$ cat src/rtl/gate_test_seq_if.sv
// Bundle between the lab top level / inverter bank and the gate self-test
// controller.
// Signals:
//   start    - request to begin a sweep
//   gate_y   - inverter bank outputs
//   gate_a   - registered stimulus to the inverter bank
//   busy     - sweep in progress
//   done     - one-cycle end-of-sweep pulse
//   pass     - result of the last completed sweep
//   err_cnt  - saturating mismatch count
//   fail_vec - first failing vector
// Modports: master = lab top / bank side, slave = controller side.
interface gate_test_seq_if #(
  parameter int unsigned WIDTH = 1,
  parameter int unsigned ERR_W = 8
);
  logic             start;
  logic [WIDTH-1:0] gate_y;
  logic [WIDTH-1:0] gate_a;
  logic             busy;
  logic             done;
  logic             pass;
  logic [ERR_W-1:0] err_cnt;
  logic [WIDTH-1:0] fail_vec;

  modport master (
    output start, gate_y,
    input  gate_a, busy, done, pass, err_cnt, fail_vec
  );

  modport slave (
    input  start, gate_y,
    output gate_a, busy, done, pass, err_cnt, fail_vec
  );
endinterface

$ cat src/rtl/gate_test_seq.sv
// Self-test sequencer for a bank of WIDTH parallel inverters. Sweeps all
// 2^WIDTH input vectors, waits SETTLE cycles after driving each one, and
// checks the bank output against the bitwise inverse of the stimulus.
// Ports:
//   clk - rising-edge clock
//   rst - synchronous active-high reset
//   bus - gate_test_seq_if slave modport (start, gate_y in; gate_a, busy,
//         done, pass, err_cnt, fail_vec out; all outputs registered)
// Build option: define GATE_TEST_STOP_ON_ERR_EN to end the sweep at the
// first mismatch and keep the failing vector on gate_a for probing.
module gate_test_seq #(
  parameter int unsigned WIDTH  = 1,
  parameter int unsigned SETTLE = 2,
  parameter int unsigned ERR_W  = 8
) (
  input  logic            clk,
  input  logic            rst,
  gate_test_seq_if.slave  bus
);

  localparam int unsigned CNT_W = 4;

  typedef enum logic [2:0] {
    S_IDLE,
    S_DRIVE,
    S_SETTLE,
    S_CHECK,
    S_DONE
  } state_e;

  state_e           state_q,  state_d;
  // gate_a doubles as the vector counter: the driven vector is always the
  // current sweep index.
  logic [WIDTH-1:0] gate_a_q, gate_a_d;
  logic [CNT_W-1:0] cnt_q,    cnt_d;
  logic             flag_q,   flag_d;
  logic             busy_q,   busy_d;
  logic             done_q,   done_d;
  logic             pass_q,   pass_d;
  logic [ERR_W-1:0] err_q,    err_d;
  logic [WIDTH-1:0] fvec_q,   fvec_d;
  logic             mismatch_c;

  assign mismatch_c = (bus.gate_y != ~gate_a_q);

  // State and output registers.
  always_ff @(posedge clk) begin
    if (rst) begin
      state_q  <= S_IDLE;
      gate_a_q <= '0;
      cnt_q    <= '0;
      flag_q   <= 1'b0;
      busy_q   <= 1'b0;
      done_q   <= 1'b0;
      pass_q   <= 1'b0;
      err_q    <= '0;
      fvec_q   <= '0;
    end else begin
      state_q  <= state_d;
      gate_a_q <= gate_a_d;
      cnt_q    <= cnt_d;
      flag_q   <= flag_d;
      busy_q   <= busy_d;
      done_q   <= done_d;
      pass_q   <= pass_d;
      err_q    <= err_d;
      fvec_q   <= fvec_d;
    end
  end

  // Next-state and next-output logic.
  always_comb begin
    state_d  = state_q;
    gate_a_d = gate_a_q;
    cnt_d    = cnt_q;
    flag_d   = flag_q;
    pass_d   = pass_q;
    err_d    = err_q;
    fvec_d   = fvec_q;

    case (state_q)
      S_IDLE: begin
        if (bus.start) begin
          gate_a_d = '0;
          err_d    = '0;
          pass_d   = 1'b0;
          fvec_d   = '0;
          flag_d   = 1'b0;
          state_d  = S_DRIVE;
        end
      end

      S_DRIVE: begin
        cnt_d   = CNT_W'(SETTLE);
        state_d = (SETTLE == 0) ? S_CHECK : S_SETTLE;
      end

      S_SETTLE: begin
        cnt_d = cnt_q - CNT_W'(1);
        if (cnt_q <= CNT_W'(1)) begin
          state_d = S_CHECK;
        end
      end

      S_CHECK: begin
        if (mismatch_c) begin
          if (err_q != {ERR_W{1'b1}}) begin
            err_d = err_q + ERR_W'(1);
          end
          if (!flag_q) begin
            fvec_d = gate_a_q;
            flag_d = 1'b1;
          end
        end
`ifdef GATE_TEST_STOP_ON_ERR_EN
        if (mismatch_c || (&gate_a_q)) begin
          state_d = S_DONE;
        end else begin
          gate_a_d = gate_a_q + WIDTH'(1);
          state_d  = S_DRIVE;
        end
`else
        if (&gate_a_q) begin
          state_d = S_DONE;
        end else begin
          gate_a_d = gate_a_q + WIDTH'(1);
          state_d  = S_DRIVE;
        end
`endif
      end

      S_DONE: begin
        pass_d  = (err_q == '0);
        state_d = S_IDLE;
      end

      default: state_d = S_IDLE;
    endcase

    // busy/done registered from the next state so they align with it.
    busy_d = (state_d == S_DRIVE) || (state_d == S_SETTLE) || (state_d == S_CHECK);
    done_d = (state_d == S_DONE);
  end

  assign bus.gate_a   = gate_a_q;
  assign bus.busy     = busy_q;
  assign bus.done     = done_q;
  assign bus.pass     = pass_q;
  assign bus.err_cnt  = err_q;
  assign bus.fail_vec = fvec_q;

endmodule

$ cat src/flat_wrapper.sv
// flat-port wrapper written by rule: the top's interface ports become plain ports
module gate_test_seq_flat 
#(
  parameter int unsigned WIDTH  = 1,
  parameter int unsigned SETTLE = 2,
  parameter int unsigned ERR_W  = 8
)
  (clk, rst, bus_start, bus_gate_y, bus_gate_a, bus_busy, bus_done, bus_pass, bus_err_cnt, bus_fail_vec);
  gate_test_seq_if #(.WIDTH(WIDTH), .ERR_W(ERR_W)) bus_i ();
  input  logic clk;
  input  logic rst;
  input wire logic [$bits(bus_i.start)-1:0] bus_start;
  input wire logic [$bits(bus_i.gate_y)-1:0] bus_gate_y;
  output wire logic [$bits(bus_i.gate_a)-1:0] bus_gate_a;
  output wire logic [$bits(bus_i.busy)-1:0] bus_busy;
  output wire logic [$bits(bus_i.done)-1:0] bus_done;
  output wire logic [$bits(bus_i.pass)-1:0] bus_pass;
  output wire logic [$bits(bus_i.err_cnt)-1:0] bus_err_cnt;
  output wire logic [$bits(bus_i.fail_vec)-1:0] bus_fail_vec;
  assign bus_i.start = bus_start;
  assign bus_i.gate_y = bus_gate_y;
  assign bus_gate_a = bus_i.gate_a;
  assign bus_busy = bus_i.busy;
  assign bus_done = bus_i.done;
  assign bus_pass = bus_i.pass;
  assign bus_err_cnt = bus_i.err_cnt;
  assign bus_fail_vec = bus_i.fail_vec;
  gate_test_seq #(.WIDTH(WIDTH), .SETTLE(SETTLE), .ERR_W(ERR_W)) u_core (.clk(clk), .rst(rst), .bus(bus_i));
endmodule
$ cat config.mk
export PLATFORM = ihp-sg13g2
export DESIGN_NAME = gate_test_seq_flat
export DESIGN_NICKNAME = d
export VERILOG_FILES = /design/src/rtl/gate_test_seq_if.sv /design/src/rtl/gate_test_seq.sv /design/src/flat_wrapper.sv
export SDC_FILE = /design/constraint.sdc
export NUM_CORES = 1
export LEC_CHECK = 0
export BUFFER_PORTS_ARGS = -buffer_cell sg13g2_buf_2
export CAP_MARGIN = 15
export CORE_AREA = 22 22 85 88
export DETAILED_ROUTE_END_ITERATION = 10
export DIE_AREA = 0 0 107 110
export GPL_TIMING_DRIVEN = 0
export PLACE_DENSITY = 0.85
export SYNTH_ARGS = -nofsm -noshare
export SYNTH_HDL_FRONTEND = slang
export SYNTH_SLANG_ARGS = --single-unit
$ cat constraint.sdc
create_clock -name clk -period 2.3 [get_ports clk]
set_input_delay 0.115 -clock clk [delete_from_list [all_inputs] [get_ports clk]]
set_output_delay 0.115 -clock clk [all_outputs]
set_load 0.01 [all_outputs]
### Yosys cells after proc, flatten, opt, wreduce, memory -nomap -nowiden

Index checks and enable logic that the tools add are counted.

| storage, ports and cells | value |
|---|---|
| memory bits (writable) | 0 |
| ROM bits | 0 |
| bits in latches | 0 |
| output and inout port bits | 13 |
| memories | 0 |
| register bits | 21 |
| word-level logic and storage cells | 58 |

| cells by class | value |
|---|---|
| muxes and demuxes | 18 |
| $mul | 0 |
| div/mod/pow operators | 0 |
| shift operators | 0 |
| equal/unequal tests | 14 |
| bitwise gates (word level) | 1 |
| $lt $le $gt $ge | 1 |
| reduce and logical (&&, ||, !) cells | 12 |
| add/sub/neg operators | 3 |

Operator list:

| operator | number |
|---|---|
| 8-bit two-way mux | 3 |
| 8-bit case mux with 2 select lines | 1 |
| 3-bit by 2-bit equality test with 1-bit output, second input constant | 4 |
| 3-bit case mux with 4 select lines | 1 |
| 3-bit two-way mux | 3 |
| 8-bit by 1-bit adder with 8-bit output, second input constant | 1 |
| 8-bit zero test | 1 |
| 8-bit != test, second input constant | 1 |
| 1-bit case mux with 2 select lines | 4 |
| 4-bit case mux with 2 select lines | 1 |
| 4-bit AND reduction | 2 |
| 3-bit by 1-bit equality test with 1-bit output, second input constant | 2 |
| 3-bit equality test, second input constant | 2 |
| 2-bit nonzero test | 3 |
| 1-bit two-way mux | 5 |
| 4-bit by 1-bit less-or-equal comparator with 1-bit output, second input constant | 1 |
| 2-bit by 1-bit != test with 1-bit output, second input constant | 2 |
| 2-bit != test, second input constant | 2 |
| 2-bit AND reduction | 2 |
| 4-bit by 1-bit subtractor with 4-bit output, second input constant | 1 |
| 3-bit zero test | 1 |
| 3-bit AND reduction | 1 |
| 1-bit logical OR | 2 |
| 1-bit adder, second input constant | 1 |
| other kinds (2) | 2 |

### Logic depth before layout (Yosys ltp)

Gate-level depths: netlist of run 1.

| depth | value |
|---|---|
| depth in word-level cells | 6 |
| mapped depth | 6 |
| mapped depth without buffers | 5 |

### Least setup slack after synthesis of run 1

No wires, ideal clock.

| path | value |
|---|---|
| path kind | register to register |
| start point | reg u_core.bus.done (netlist name) |
| end point | reg u_core.err_q[1] (netlist: u_core.bus.err_cnt[1]) |
| setup time | 125 ps |
| clock period less this slack | 1165 ps |
| data arrival time | 1040 ps |
| path slack | 1135 ps |
| stages on the path, launching flop included | 7 |
| path through | dfrbpq_1 > buf_16 > nand3b_1 > nor2_2 > o21ai_1 > or4_1 > a21oi_2 |

RTL lines:

| element | RTL line | RTL |
|---|---|---|
| end signal: assignment | gate_test_seq.sv:66 | `err_q <= err_d;` |
| end: declaration | gate_test_seq.sv:40 | `logic [ERR_W-1:0] err_q, err_d;` |

### Final worst setup path of run 1

| path | value |
|---|---|
| start point | reg u_core.state_q[0] |
| end point | reg u_core.err_q[1] (netlist: u_core.bus.err_cnt[1]) |

| between the ends | value |
|---|---|
| longest elaborated chain between the ends | 3 |

Ends and longest elaborated chain:

| element | RTL line | RTL |
|---|---|---|
| start: declaration | gate_test_seq.sv:31 | `state_e state_q, state_d;` |
| start signal: assignment | gate_test_seq.sv:59 | `state_q <= state_d;` |
| 3-bit by 2-bit equality test with 1-bit output or 3-bit zero test (tied branches) | gate_test_seq.sv:81 | `case (state_q)` |
| 2-bit by 1-bit != test with 1-bit output (no line), or another cell as far along | n/a |  |
| 4-bit AND reduction (no line) | n/a |  |

Parallel ways exist; a longest one is shown, timed or not.
A chain may end at the register's enable or synchronous reset.

==> flow_summary_export.csv, run 1 <==
group,metric,value,unit
setup_path,end_kind,"register",
logic_synthesis,ys_ff_latch,20,
detailed_routing,drc,0,
detailed_routing,dr.pass1.iters,4,
min_path,hold_class,"in2reg",
finish,final_cell_mix,"21 x buf_2, 20 x dfrbpq_1, 20 x tiehi",
die,core-area,0.00404,mm^2
flow_run,maxCapViolCount,0,
detailed_routing,num_vias,1082,
power_and_ir_drop,combPwrFrac,0.213,
sta,finalSetupViolations,0,
detailed_routing,drtAntennaViolNets,0,
power_and_ir_drop,p_int,636,uW
clocking,cts-root-buf,"buf_2",
finish,nets,189,
logic_synthesis,synth_ff_type,"dfrbpq_1",
logic_synthesis,netlist_area,0.00217,mm^2
clocking,cts_buffers,5,
logic_synthesis,synth_comb_area_leader,"simple AND/OR/NAND/NOR gates",
logic_synthesis,synth_top_area_frac,0.451,
global_routing,grt.overflow.total,0,
finish,diodes,0,
clocking,ctsHoldBuffers,0,
sta,tightest_slew,0.354,ns
logic_synthesis,synth_area_leaders,"dfrbpq_1 45%, a21oi_1 7.5%, buf_16 6.3%",
logic_synthesis,synth-warning-count,1,
power_and_ir_drop,ir_drop,3.56,mV
logic_synthesis,yosysSeqAreaShare,0.451,
clocking,cts_setup_buffers,0,
sta,drv_fanout,0,
setup_path,critPathKind,"reg2reg",
sta,post-route-period-util,0.678,
logic_synthesis,syn_area_per_cell,16.0,um^2
sta,fin_skew,0.0121,ns
die,io_pins,17,
place,dp_hpwl,3290,um
clocking,clk_path_buf_depth,2,
detailed_routing,drt_iter0_markers,104,
power_and_ir_drop,fin_total_pwr,818,uW
clocking,cts_tree,"built",
sta,max_freq,641,MHz
logic_synthesis,syn_inst,136,
finish,mostFrequentLayoutCell,"buf_2",
clocking,h-tree-depth,2,
logic_synthesis,synth_mux_area_frac,0.00835,
power_and_ir_drop,switchingPower,182,uW
sta,finalHoldViolations,0,
sta,final_max_slew_viol_count,0,
sta,tns,0,ns
power_and_ir_drop,swShare,0.222,
die,initial_core_util,0.538,
setup_path,worstSetupStartpointType,"register",
global_routing,grt_max_degree,9,
global_routing,busiest_layer,"Metal2",
detailed_routing,vias_per_cell,5.91,
finish,final_util,0.632,
global_routing,grtUsageTotal,0.0525,
finish,area_growth,17.4,%
detailed_routing,wirelength,4090,um
place,io_buffers,16,
place,gp_congestion,0.492,
global_routing,grt_pass1_vias,1127,
sta,post-route-min-period,1.56,ns
setup_path,required,2.36,ns
power_and_ir_drop,pwr-share-seq,0.647,
die,rows,17,
clocking,clk_pin_slew,0.05,ns
global_routing,antenna_found_initial,0,
die,fp.dieW,107,um
finish,drive_gt1_frac,0.158,
global_routing,gr-usage-metal4,0,
setup_path,crit_arrival,1.62,ns
power_and_ir_drop,power_frac_clock,0.140,
setup_path,crit_fanout,8,
logic_synthesis,synth_compound_area_frac,0.170,
logic_synthesis,synth-simple-area-share,0.257,
sta,slew_headroom,0.859,
die,die-area,0.0118,mm^2
outcome,run_status,"finished clean",
clocking,cts.sinks,20,
logic_synthesis,yosysTopAreaCell,"dfrbpq_1",
detailed_routing,wl_per_cell,22.3,um
sta,rsz0062_at_grt,"no",
global_routing,grt_pass1_wl,6850,um
logic_synthesis,synthXorXnorAreaFrac,0.0134,
clocking,insertion_delay,0.20,ns
power_and_ir_drop,p_per_area,320,mW/mm^2
global_routing,grt.metal2_usage,0.148,
logic_synthesis,synth.distinct_cells,30,
global_routing,grt_util_metal3,0.0704,
power_and_ir_drop,leakage,105,nW
die,die_y,110,um
die,tap_cells,0,
clocking,cts-resized-gates,0,
per-layer routing:
metal   share of wire  wire length [um]  vias to the layer above
Metal5              0                 0                        -
Metal4          0.054               220                        0
Metal3           0.36              1490                       39
Metal2           0.58              2380                      471
Metal1              -                 -                      572
registers in the layout, indices dropped and copies added, names as in the netlist:
name / count
u_core.bus.gate_a: 1
u_core.cnt_q: 4
u_core.bus.err_cnt: 8
u_core.state_q: 2
u_core.bus.busy: 1
u_core.bus.pass: 1
u_core.flag_q: 1
u_core.bus.fail_vec: 1
u_core.bus.done: 1
final timing paths:
kind | cells past startpoint | from | slack [ns] | endpoint
worst max-delay path | 7 | u_core.state_q[0]$_SDFF_PP0_ | 0.74 | u_core.bus.err_cnt[1]$_SDFFE_PP0P_
worst max register to register | 7 | u_core.state_q[0]$_SDFF_PP0_ | 0.74 | u_core.bus.err_cnt[1]$_SDFFE_PP0P_
worst min-delay path | 3 | bus_gate_y | 0.13 | u_core.bus.fail_vec$_SDFFE_PP0P_
worst min register to register | 2 | u_core.flag_q$_SDFFE_PP0P_ | 0.32 | u_core.flag_q$_SDFFE_PP0P_
cell families after synthesis:
group           Yosys count
mux                       1
xor+xnor                  2
flops                    20
other cells               1
compound gates           38
buf+inv                  14
simple gates             60
worst max-delay path, stage by stage (launching register included):
cell      delay, ns
dfrbpq_1       0.24
buf_16         0.10
buf_1          0.16
nand3b_1       0.25
nor2_2         0.16
o21ai_1        0.23
or4_1          0.22
a21oi_2        0.07
per-stage QoR:
step	std cells	hold slack, ns	cell area, um^2	setup slack [ns]
final	183	0.128	2550	0.740
after global routing	183	0.111	2550	0.643
after CTS	183	0.119	2550	0.754
after detailed placement	178	0.303	2510	0.774
after global placement	171	0.296	2460	1.01
after floorplan	155	0.231	2310	1.13
synthesized netlist by cell type (all sizes together), types with 2 or more instances:
master / number
o21ai: 12
nand2: 7
nand4: 2
a21oi: 20
dfrbpq: 20
nor3: 11
buf: 7
and3: 2
nor4: 4
nand3: 2
a21o: 2
or2: 2
nand3b: 2
nand2b: 5
and2: 2
or4: 3
nor2: 16
a22oi: 4
inv: 7
power by group through the flow:
stage                     sequential [mW]  combinational [mW]  clock (mW)
after floorplan                     0.535               0.131           0
after global placement              0.536               0.159           0
after detailed placement            0.538               0.171           0
after CTS                           0.530               0.172       0.118
after global routing                0.531               0.192       0.132
final                               0.530               0.174       0.114
layout make-up:
class	count	area [um^2]
Fill cell	221	1490
Sequential cell	20	980
Multi-Input combinational cell	101	976
Timing Repair Buffer	23	196
Buffer	7	172
Tie cell	20	145
Clock buffer	5	45.4
Inverter	7	38.1
Note: power is estimated with default switching activity, not from simulation.
==> inputs of run 2 (changes only) <==
Settings changed: CORE_AREA 22 22 85 88 to not set, CORE_MARGIN set to 22, CORE_UTILIZATION set to 51, DIE_AREA 0 0 107 110 to not set, PLACE_DENSITY 0.85 to 0.82.
Clock period 2.3 ns to 1.4 ns, I/O delays scaled along.
==> run 2 against run 1 <==
Net effect:
- global-route usage is 0.15 points lower
- fmax increased by 16%
- routed wire length increased by 1.8%
- clock skew down 0.0050 ns
- worst setup slack lost 0.68 ns
- utilization is 0.48 points higher
==> flow_summary_export.csv, run 2 (synthesis gave the netlist of run 1 again) <==
group,metric,value,unit
outcome,run_status,"finished clean",
setup_path,crit_fanout,8,
detailed_routing,num_vias,1133,
sta,slew_headroom,0.900,
finish,final_cell_mix,"28 x buf_2, 20 x tiehi, 18 x a21oi_1",
clocking,clk_pin_slew,0.06,ns
detailed_routing,drtAntennaViolNets,0,
die,die-area,0.0119,mm^2
setup_path,r2r-end,"u_core.bus.err_cnt[1]$_SDFFE_PP0P_",
finish,diodes,0,
detailed_routing,wl_metal4,139,um
min_path,hold_depth,3,
setup_path,end_kind,"register",
detailed_routing,drc,0,
sta,final.setup.worst_slack,0.0600,ns
setup_path,rr_worst_depth,9,
die,die_y,109,um
clocking,h-tree-depth,2,
finish,area_growth,22.0,%
clocking,cts_buffers,5,
flow_run,maxCapViolCount,0,
setup_path,worstSetupStartpointType,"register",
sta,finalHoldViolations,0,
sta,final_max_slew_viol_count,0,
setup_path,crit_arrival,1.41,ns
die,fp.dieW,109,um
power_and_ir_drop,p_per_area,518,mW/mm^2
detailed_routing,wl_per_cell,21.8,um
finish,largest_reg_flops,8,
detailed_routing,vias_per_cell,5.93,
setup_path,required,1.47,ns
finish,finalNonFillerCells,191,
power_and_ir_drop,ir_drop,5.08,mV
die,core-area,0.00416,mm^2
clocking,cts.sinks,20,
global_routing,grtUsageTotal,0.0510,
min_path,worstHoldEndpoint,"u_core.bus.fail_vec$_SDFFE_PP0P_",
global_routing,grt.overflow.total,0,
finish,drive_gt1_frac,0.220,
clocking,cts_tree,"built",
setup_path,r2r-start,"u_core.bus.done$_SDFF_PP0_",
global_routing,grt_pass1_vias,1071,
sta,hold_slack,0.0790,ns
sta,tightest_slew,0.250,ns
detailed_routing,drt_iter0_markers,79,
detailed_routing,dr.pass1.iters,4,
power_and_ir_drop,leakage,111,nW
setup_path,critPathKind,"reg2reg",
die,tap_cells,0,
global_routing,grt_pass1_wl,6680,um
sta,post-route-min-period,1.34,ns
detailed_routing,wl_metal3,1590,um
detailed_routing,wirelength,4170,um
sta,max_freq,746,MHz
die,rows,17,
place,io_buffers,16,
place,dp.cells,178,
min_path,hold_class,"in2reg",
finish,nets,197,
clocking,insertion_delay,0.19,ns
global_routing,grt_max_degree,9,
place,dp_hpwl,3060,um
place,post-place-ws,-0.176,ns
clocking,clk_path_buf_depth,2,
sta,finalSetupViolations,0,
sta,drv_fanout,0,
finish,mostFrequentLayoutCell,"buf_2",
detailed_routing,wl_metal2,2430,um
power_and_ir_drop,fin_total_pwr,1.37,mW
sta,tns,0,ns
global_routing,antenna_found_initial,0,
setup_path,rrSetupSlack,0.06,ns
clocking,cts-root-buf,"buf_2",
sta,fin_skew,0.00707,ns
die,io_pins,17,
min_path,min-delay-start,"bus_gate_y",
finish,fill_cells,211,
sta,post-route-period-util,0.957,
place,gp_congestion,0.496,
die,initial_core_util,0.522,
-- run 2: power breakdown --
group | internal [mW] | switching (mW) | total [mW]
registers | 0.840 | 0.0316 | 0.872
logic | 0.151 | 0.159 | 0.311
clock network | 0.0712 | 0.119 | 0.191
total | 1.06 | 0.311 | 1.37
-- run 2: worst max-delay path by stage --
stage | cells past startpoint | to | from
4_1_cts | 9 | u_core.bus.err_cnt[2]$_SDFFE_PP0P_ | u_core.bus.done$_SDFF_PP0_
3_5_place_dp | 8 | u_core.bus.err_cnt[5]$_SDFFE_PP0P_ | u_core.state_q[0]$_SDFF_PP0_
3_3_place_gp | 6 | u_core.bus.err_cnt[1]$_SDFFE_PP0P_ | u_core.bus.done$_SDFF_PP0_
5_1_grt | 9 | u_core.bus.err_cnt[2]$_SDFFE_PP0P_ | u_core.bus.done$_SDFF_PP0_
2_1_floorplan | 6 | u_core.bus.err_cnt[1]$_SDFFE_PP0P_ | u_core.bus.done$_SDFF_PP0_
6_report | 9 | u_core.bus.err_cnt[1]$_SDFFE_PP0P_ | u_core.bus.done$_SDFF_PP0_
-- run 2: worst max-delay path: stages (launching register included) --
cell and delay (ns):
dfrbpq_2 0.22, buf_16 0.08, buf_2 0.11, nand3b_1 0.14
buf_2 0.12, or4_1 0.21, o21ai_1 0.06, buf_2 0.13
o21ai_1 0.09, a21oi_2 0.07
-- run 2: area by class of cell --
class,count,area (um^2),area share
buffer,7,172,0.0650
clock buffer,5,45.4,0.0171
inverter,7,38.1,0.0144
multi-input combinational,101,991,0.374
sequential,20,985,0.372
tie,20,145,0.0548
timing repair buffer,31,274,0.103
-- run 2: per-stage QoR --
stage / util / area [um^2]
after floorplan: - / 2310
after global placement: 0.590 / 2460
after detailed placement: 0.602 / 2510
after CTS: 0.623 / 2590
after global routing: 0.637 / 2650
final: 0.637 / 2650
-- run 2: routing by layer --
metal | track usage | vias up | share of wire
Metal5 | 0 | - | 0
Metal2 | 0.145 | 509 | 0.58
Metal4 | 0 | 0 | 0.033
Metal3 | 0.0693 | 35 | 0.38
Metal1 | - | 589 | -
-- run 2: timing repair --
item,4_1_cts,5_1_grt
hold buffers,0,0
setup endpoints to repair,8,8
setup buffers,3,5
resized for setup,4,8
pin swaps,2,3
==> inputs of run 3 (changes only) <==
Settings changed: CORE_AREA set to 22 22 85 88, CORE_MARGIN 22 to not set, CORE_UTILIZATION 51 to not set, DIE_AREA set to 0 0 107 110, PLACE_DENSITY 0.82 to 0.85, SETUP_SLACK_MARGIN set to 0.05.
Clock period 1.4 ns to 1.33 ns, I/O delays scaled along.
==> run 3 against run 2 <==
Net effect:
- clock power up 2%
- die area decreased by 1.5%
- largest cell class unchanged
- clock skew is 0.0018 ns higher
- non-clock buffer count rose by 5
- highest routed layer unchanged
- critical path type unchanged
- combinational power up 22%
- total power up 8.9%
- sequential cell count did not move
- final area up 5.9%
- via count increased by 5.9%
==> flow_summary_export.csv, run 3 (synthesis gave the netlist of run 1 again) <==
group,metric,value,unit
detailed_routing,dr.max_layer_used,"Metal4",
place,gp_congestion,0.492,
clocking,clk_path_buf_depth,2,
clocking,insertion_delay,0.19,ns
sta,rsz0062_at_grt,"yes",
min_path,hold_depth,3,
finish,area_growth,29.1,%
global_routing,grt_pass1_vias,1178,
outcome,run_status,"finished clean",
sta,post-route-min-period,1.23,ns
sta,slew_headroom,0.913,
setup_path,endpoint,"u_core.bus.err_cnt[1]$_SDFFE_PP0P_",
clocking,h-tree-depth,2,
clocking,cts_buffers,5,
place,dp_hpwl,3290,um
setup_path,crit_path_start,"u_core.bus.done$_SDFF_PP0_",
die,rows,17,
detailed_routing,wirelength,4610,um
die,core-area,0.00404,mm^2
setup_path,critPathKind,"reg2reg",
die,die_y,110,um
clocking,clk_pin_slew,0.05,ns
die,tap_cells,0,
place,io_buffers,16,
flow_run,maxCapViolCount,0,
global_routing,grt_max_degree,9,
global_routing,grt_pass1_wl,7210,um
die,fp.dieW,107,um
setup_path,worstSetupStartpointType,"register",
sta,final.setup.worst_slack,0.0953,ns
sta,fin_skew,0.00888,ns
setup_path,cpMaxStageDelayCell,"dfrbpq_2",
min_path,hold_class,"in2reg",
setup_path,r2r-start,"u_core.bus.done$_SDFF_PP0_",
sta,finalHoldViolations,0,
clocking,cts.sinks,20,
setup_path,end_kind,"register",
die,die-area,0.0118,mm^2
setup_path,critical_path_cell_count,9,
global_routing,antenna_found_initial,0,
setup_path,required,1.39,ns
setup_path,critPathBufInv,4,
finish,final_cell_mix,"25 x buf_2, 20 x tiehi, 17 x a21oi_1, 17 x dfrbpq_1",
sta,tightest_slew,0.219,ns
clocking,cts-root-buf,"buf_2",
finish,drive_gt1_frac,0.235,
finish,diodes,0,
detailed_routing,drc,0,
finish,largest_reg_flops,8,
sta,post-route-period-util,0.928,
setup_path,critical-path-max-stage-delay,0.22,ns
detailed_routing,wl_metal2,2610,um
detailed_routing,wl_metal4,420,um
setup_path,crit_arrival,1.30,ns
detailed_routing,wl_metal3,1570,um
detailed_routing,num_vias,1200,
place,dp.cells,178,
power_and_ir_drop,p_per_area,533,mW/mm^2
place,post-place-ws,-0.196,ns
sta,hold_slack,0.0780,ns
setup_path,crit_fanout,7,
setup_path,cp_cell_sequence,"buf_16 > buf_16 > nand3b_1 > buf_4 > or4_1 > o21ai_1 > buf_8 > o21ai_1 > a21oi_2",
setup_path,rr_worst_depth,9,
detailed_routing,drt_iter0_markers,109,
setup_path,rrSetupSlack,0.1,ns
detailed_routing,vias_per_cell,6.12,
die,io_pins,17,
detailed_routing,wl_per_cell,23.5,um
setup_path,r2r-end,"u_core.bus.err_cnt[1]$_SDFFE_PP0P_",
sta,drv_fanout,0,
sta,max_freq,810,MHz
finish,finalNonFillerCells,196,
setup_path,cp_top_family,"buffers and inverters",
sta,final_max_slew_viol_count,0,
finish,nets,202,
global_routing,grtUsageTotal,0.0559,
clocking,cts_tree,"built",
clocking,ctsHoldBuffers,0,
detailed_routing,dr.pass1.iters,4,
detailed_routing,drtAntennaViolNets,0,
power_and_ir_drop,leakage,96.5,nW
power_and_ir_drop,ir_drop,3.93,mV
finish,mostFrequentLayoutCell,"buf_2",
global_routing,grt.overflow.total,0,
sta,finalSetupViolations,0,
die,initial_core_util,0.538,
## run 3: cell types whose count changed in the layout (fill, tap and decap cells not counted), sizes merged
cell  change
buf       +5
## run 3: report_power, final
part           switching (mW)  internal [mW]  total (mW)
Sequential             0.0361          0.885       0.921
Combinational           0.178          0.201       0.379
Clock                   0.120         0.0747       0.195
Total                   0.335           1.16        1.50
## run 3: worst min path at each step
stage	start	endpoint	slack, ns
after floorplan	bus_gate_y	u_core.bus.fail_vec$_SDFFE_PP0P_	0.18
after global placement	bus_gate_y	u_core.bus.fail_vec$_SDFFE_PP0P_	0.27
after detailed placement	bus_gate_y	u_core.bus.fail_vec$_SDFFE_PP0P_	0.28
after CTS	bus_gate_y	u_core.bus.fail_vec$_SDFFE_PP0P_	0.07
after global routing	bus_gate_y	u_core.bus.fail_vec$_SDFFE_PP0P_	0.06
final	bus_gate_y	u_core.bus.fail_vec$_SDFFE_PP0P_	0.08
## run 3: area by class of cell
| class | instances | area [um^2] |
|---|---|---|
| plain buffers | 7 | 174 |
| clock buffers | 5 | 45.4 |
| fillers | 200 | 1230 |
| inverters | 7 | 38.1 |
| multi-input cells | 101 | 1010 |
| flip-flops and latches | 20 | 985 |
| tie cells | 20 | 145 |
| repair buffers | 36 | 412 |
## run 3: routing by layer
layer	GRT usage	vias to the layer above
Metal1	-	596
Metal2	0.158	526
Metal3	0.0707	78
Metal4	0.00572	0
Metal5	0	-
## run 3: worst register-to-register path: cells and delay by family, from the launching register on
kind / cells / stage delay, ns
AO/OA/AOI/OAI: 3 / 0.22
buffers and inverters: 4 / 0.38
flip-flops: 1 / 0.22
AND/OR/NAND/NOR: 2 / 0.29
## run 3: per-stage QoR
stage | cell area [um^2] | power [mW] | TNS [ns] | utilization
after floorplan | 2310 | 1.15 | 0 | -
after global routing | 2810 | 1.56 | 0 | 0.695
after detailed placement | 2510 | 1.23 | -1.00 | 0.621
after global placement | 2460 | 1.20 | 0 | 0.608
final | 2810 | 1.50 | 0 | 0.695
after CTS | 2640 | 1.45 | 0 | 0.654
## run 3: repair_timing
item,4_1_cts,5_1_grt
pin swaps,3,6
setup buffers,6,7
endpoints found under the setup margin,10,10
gates resized for setup,7,16
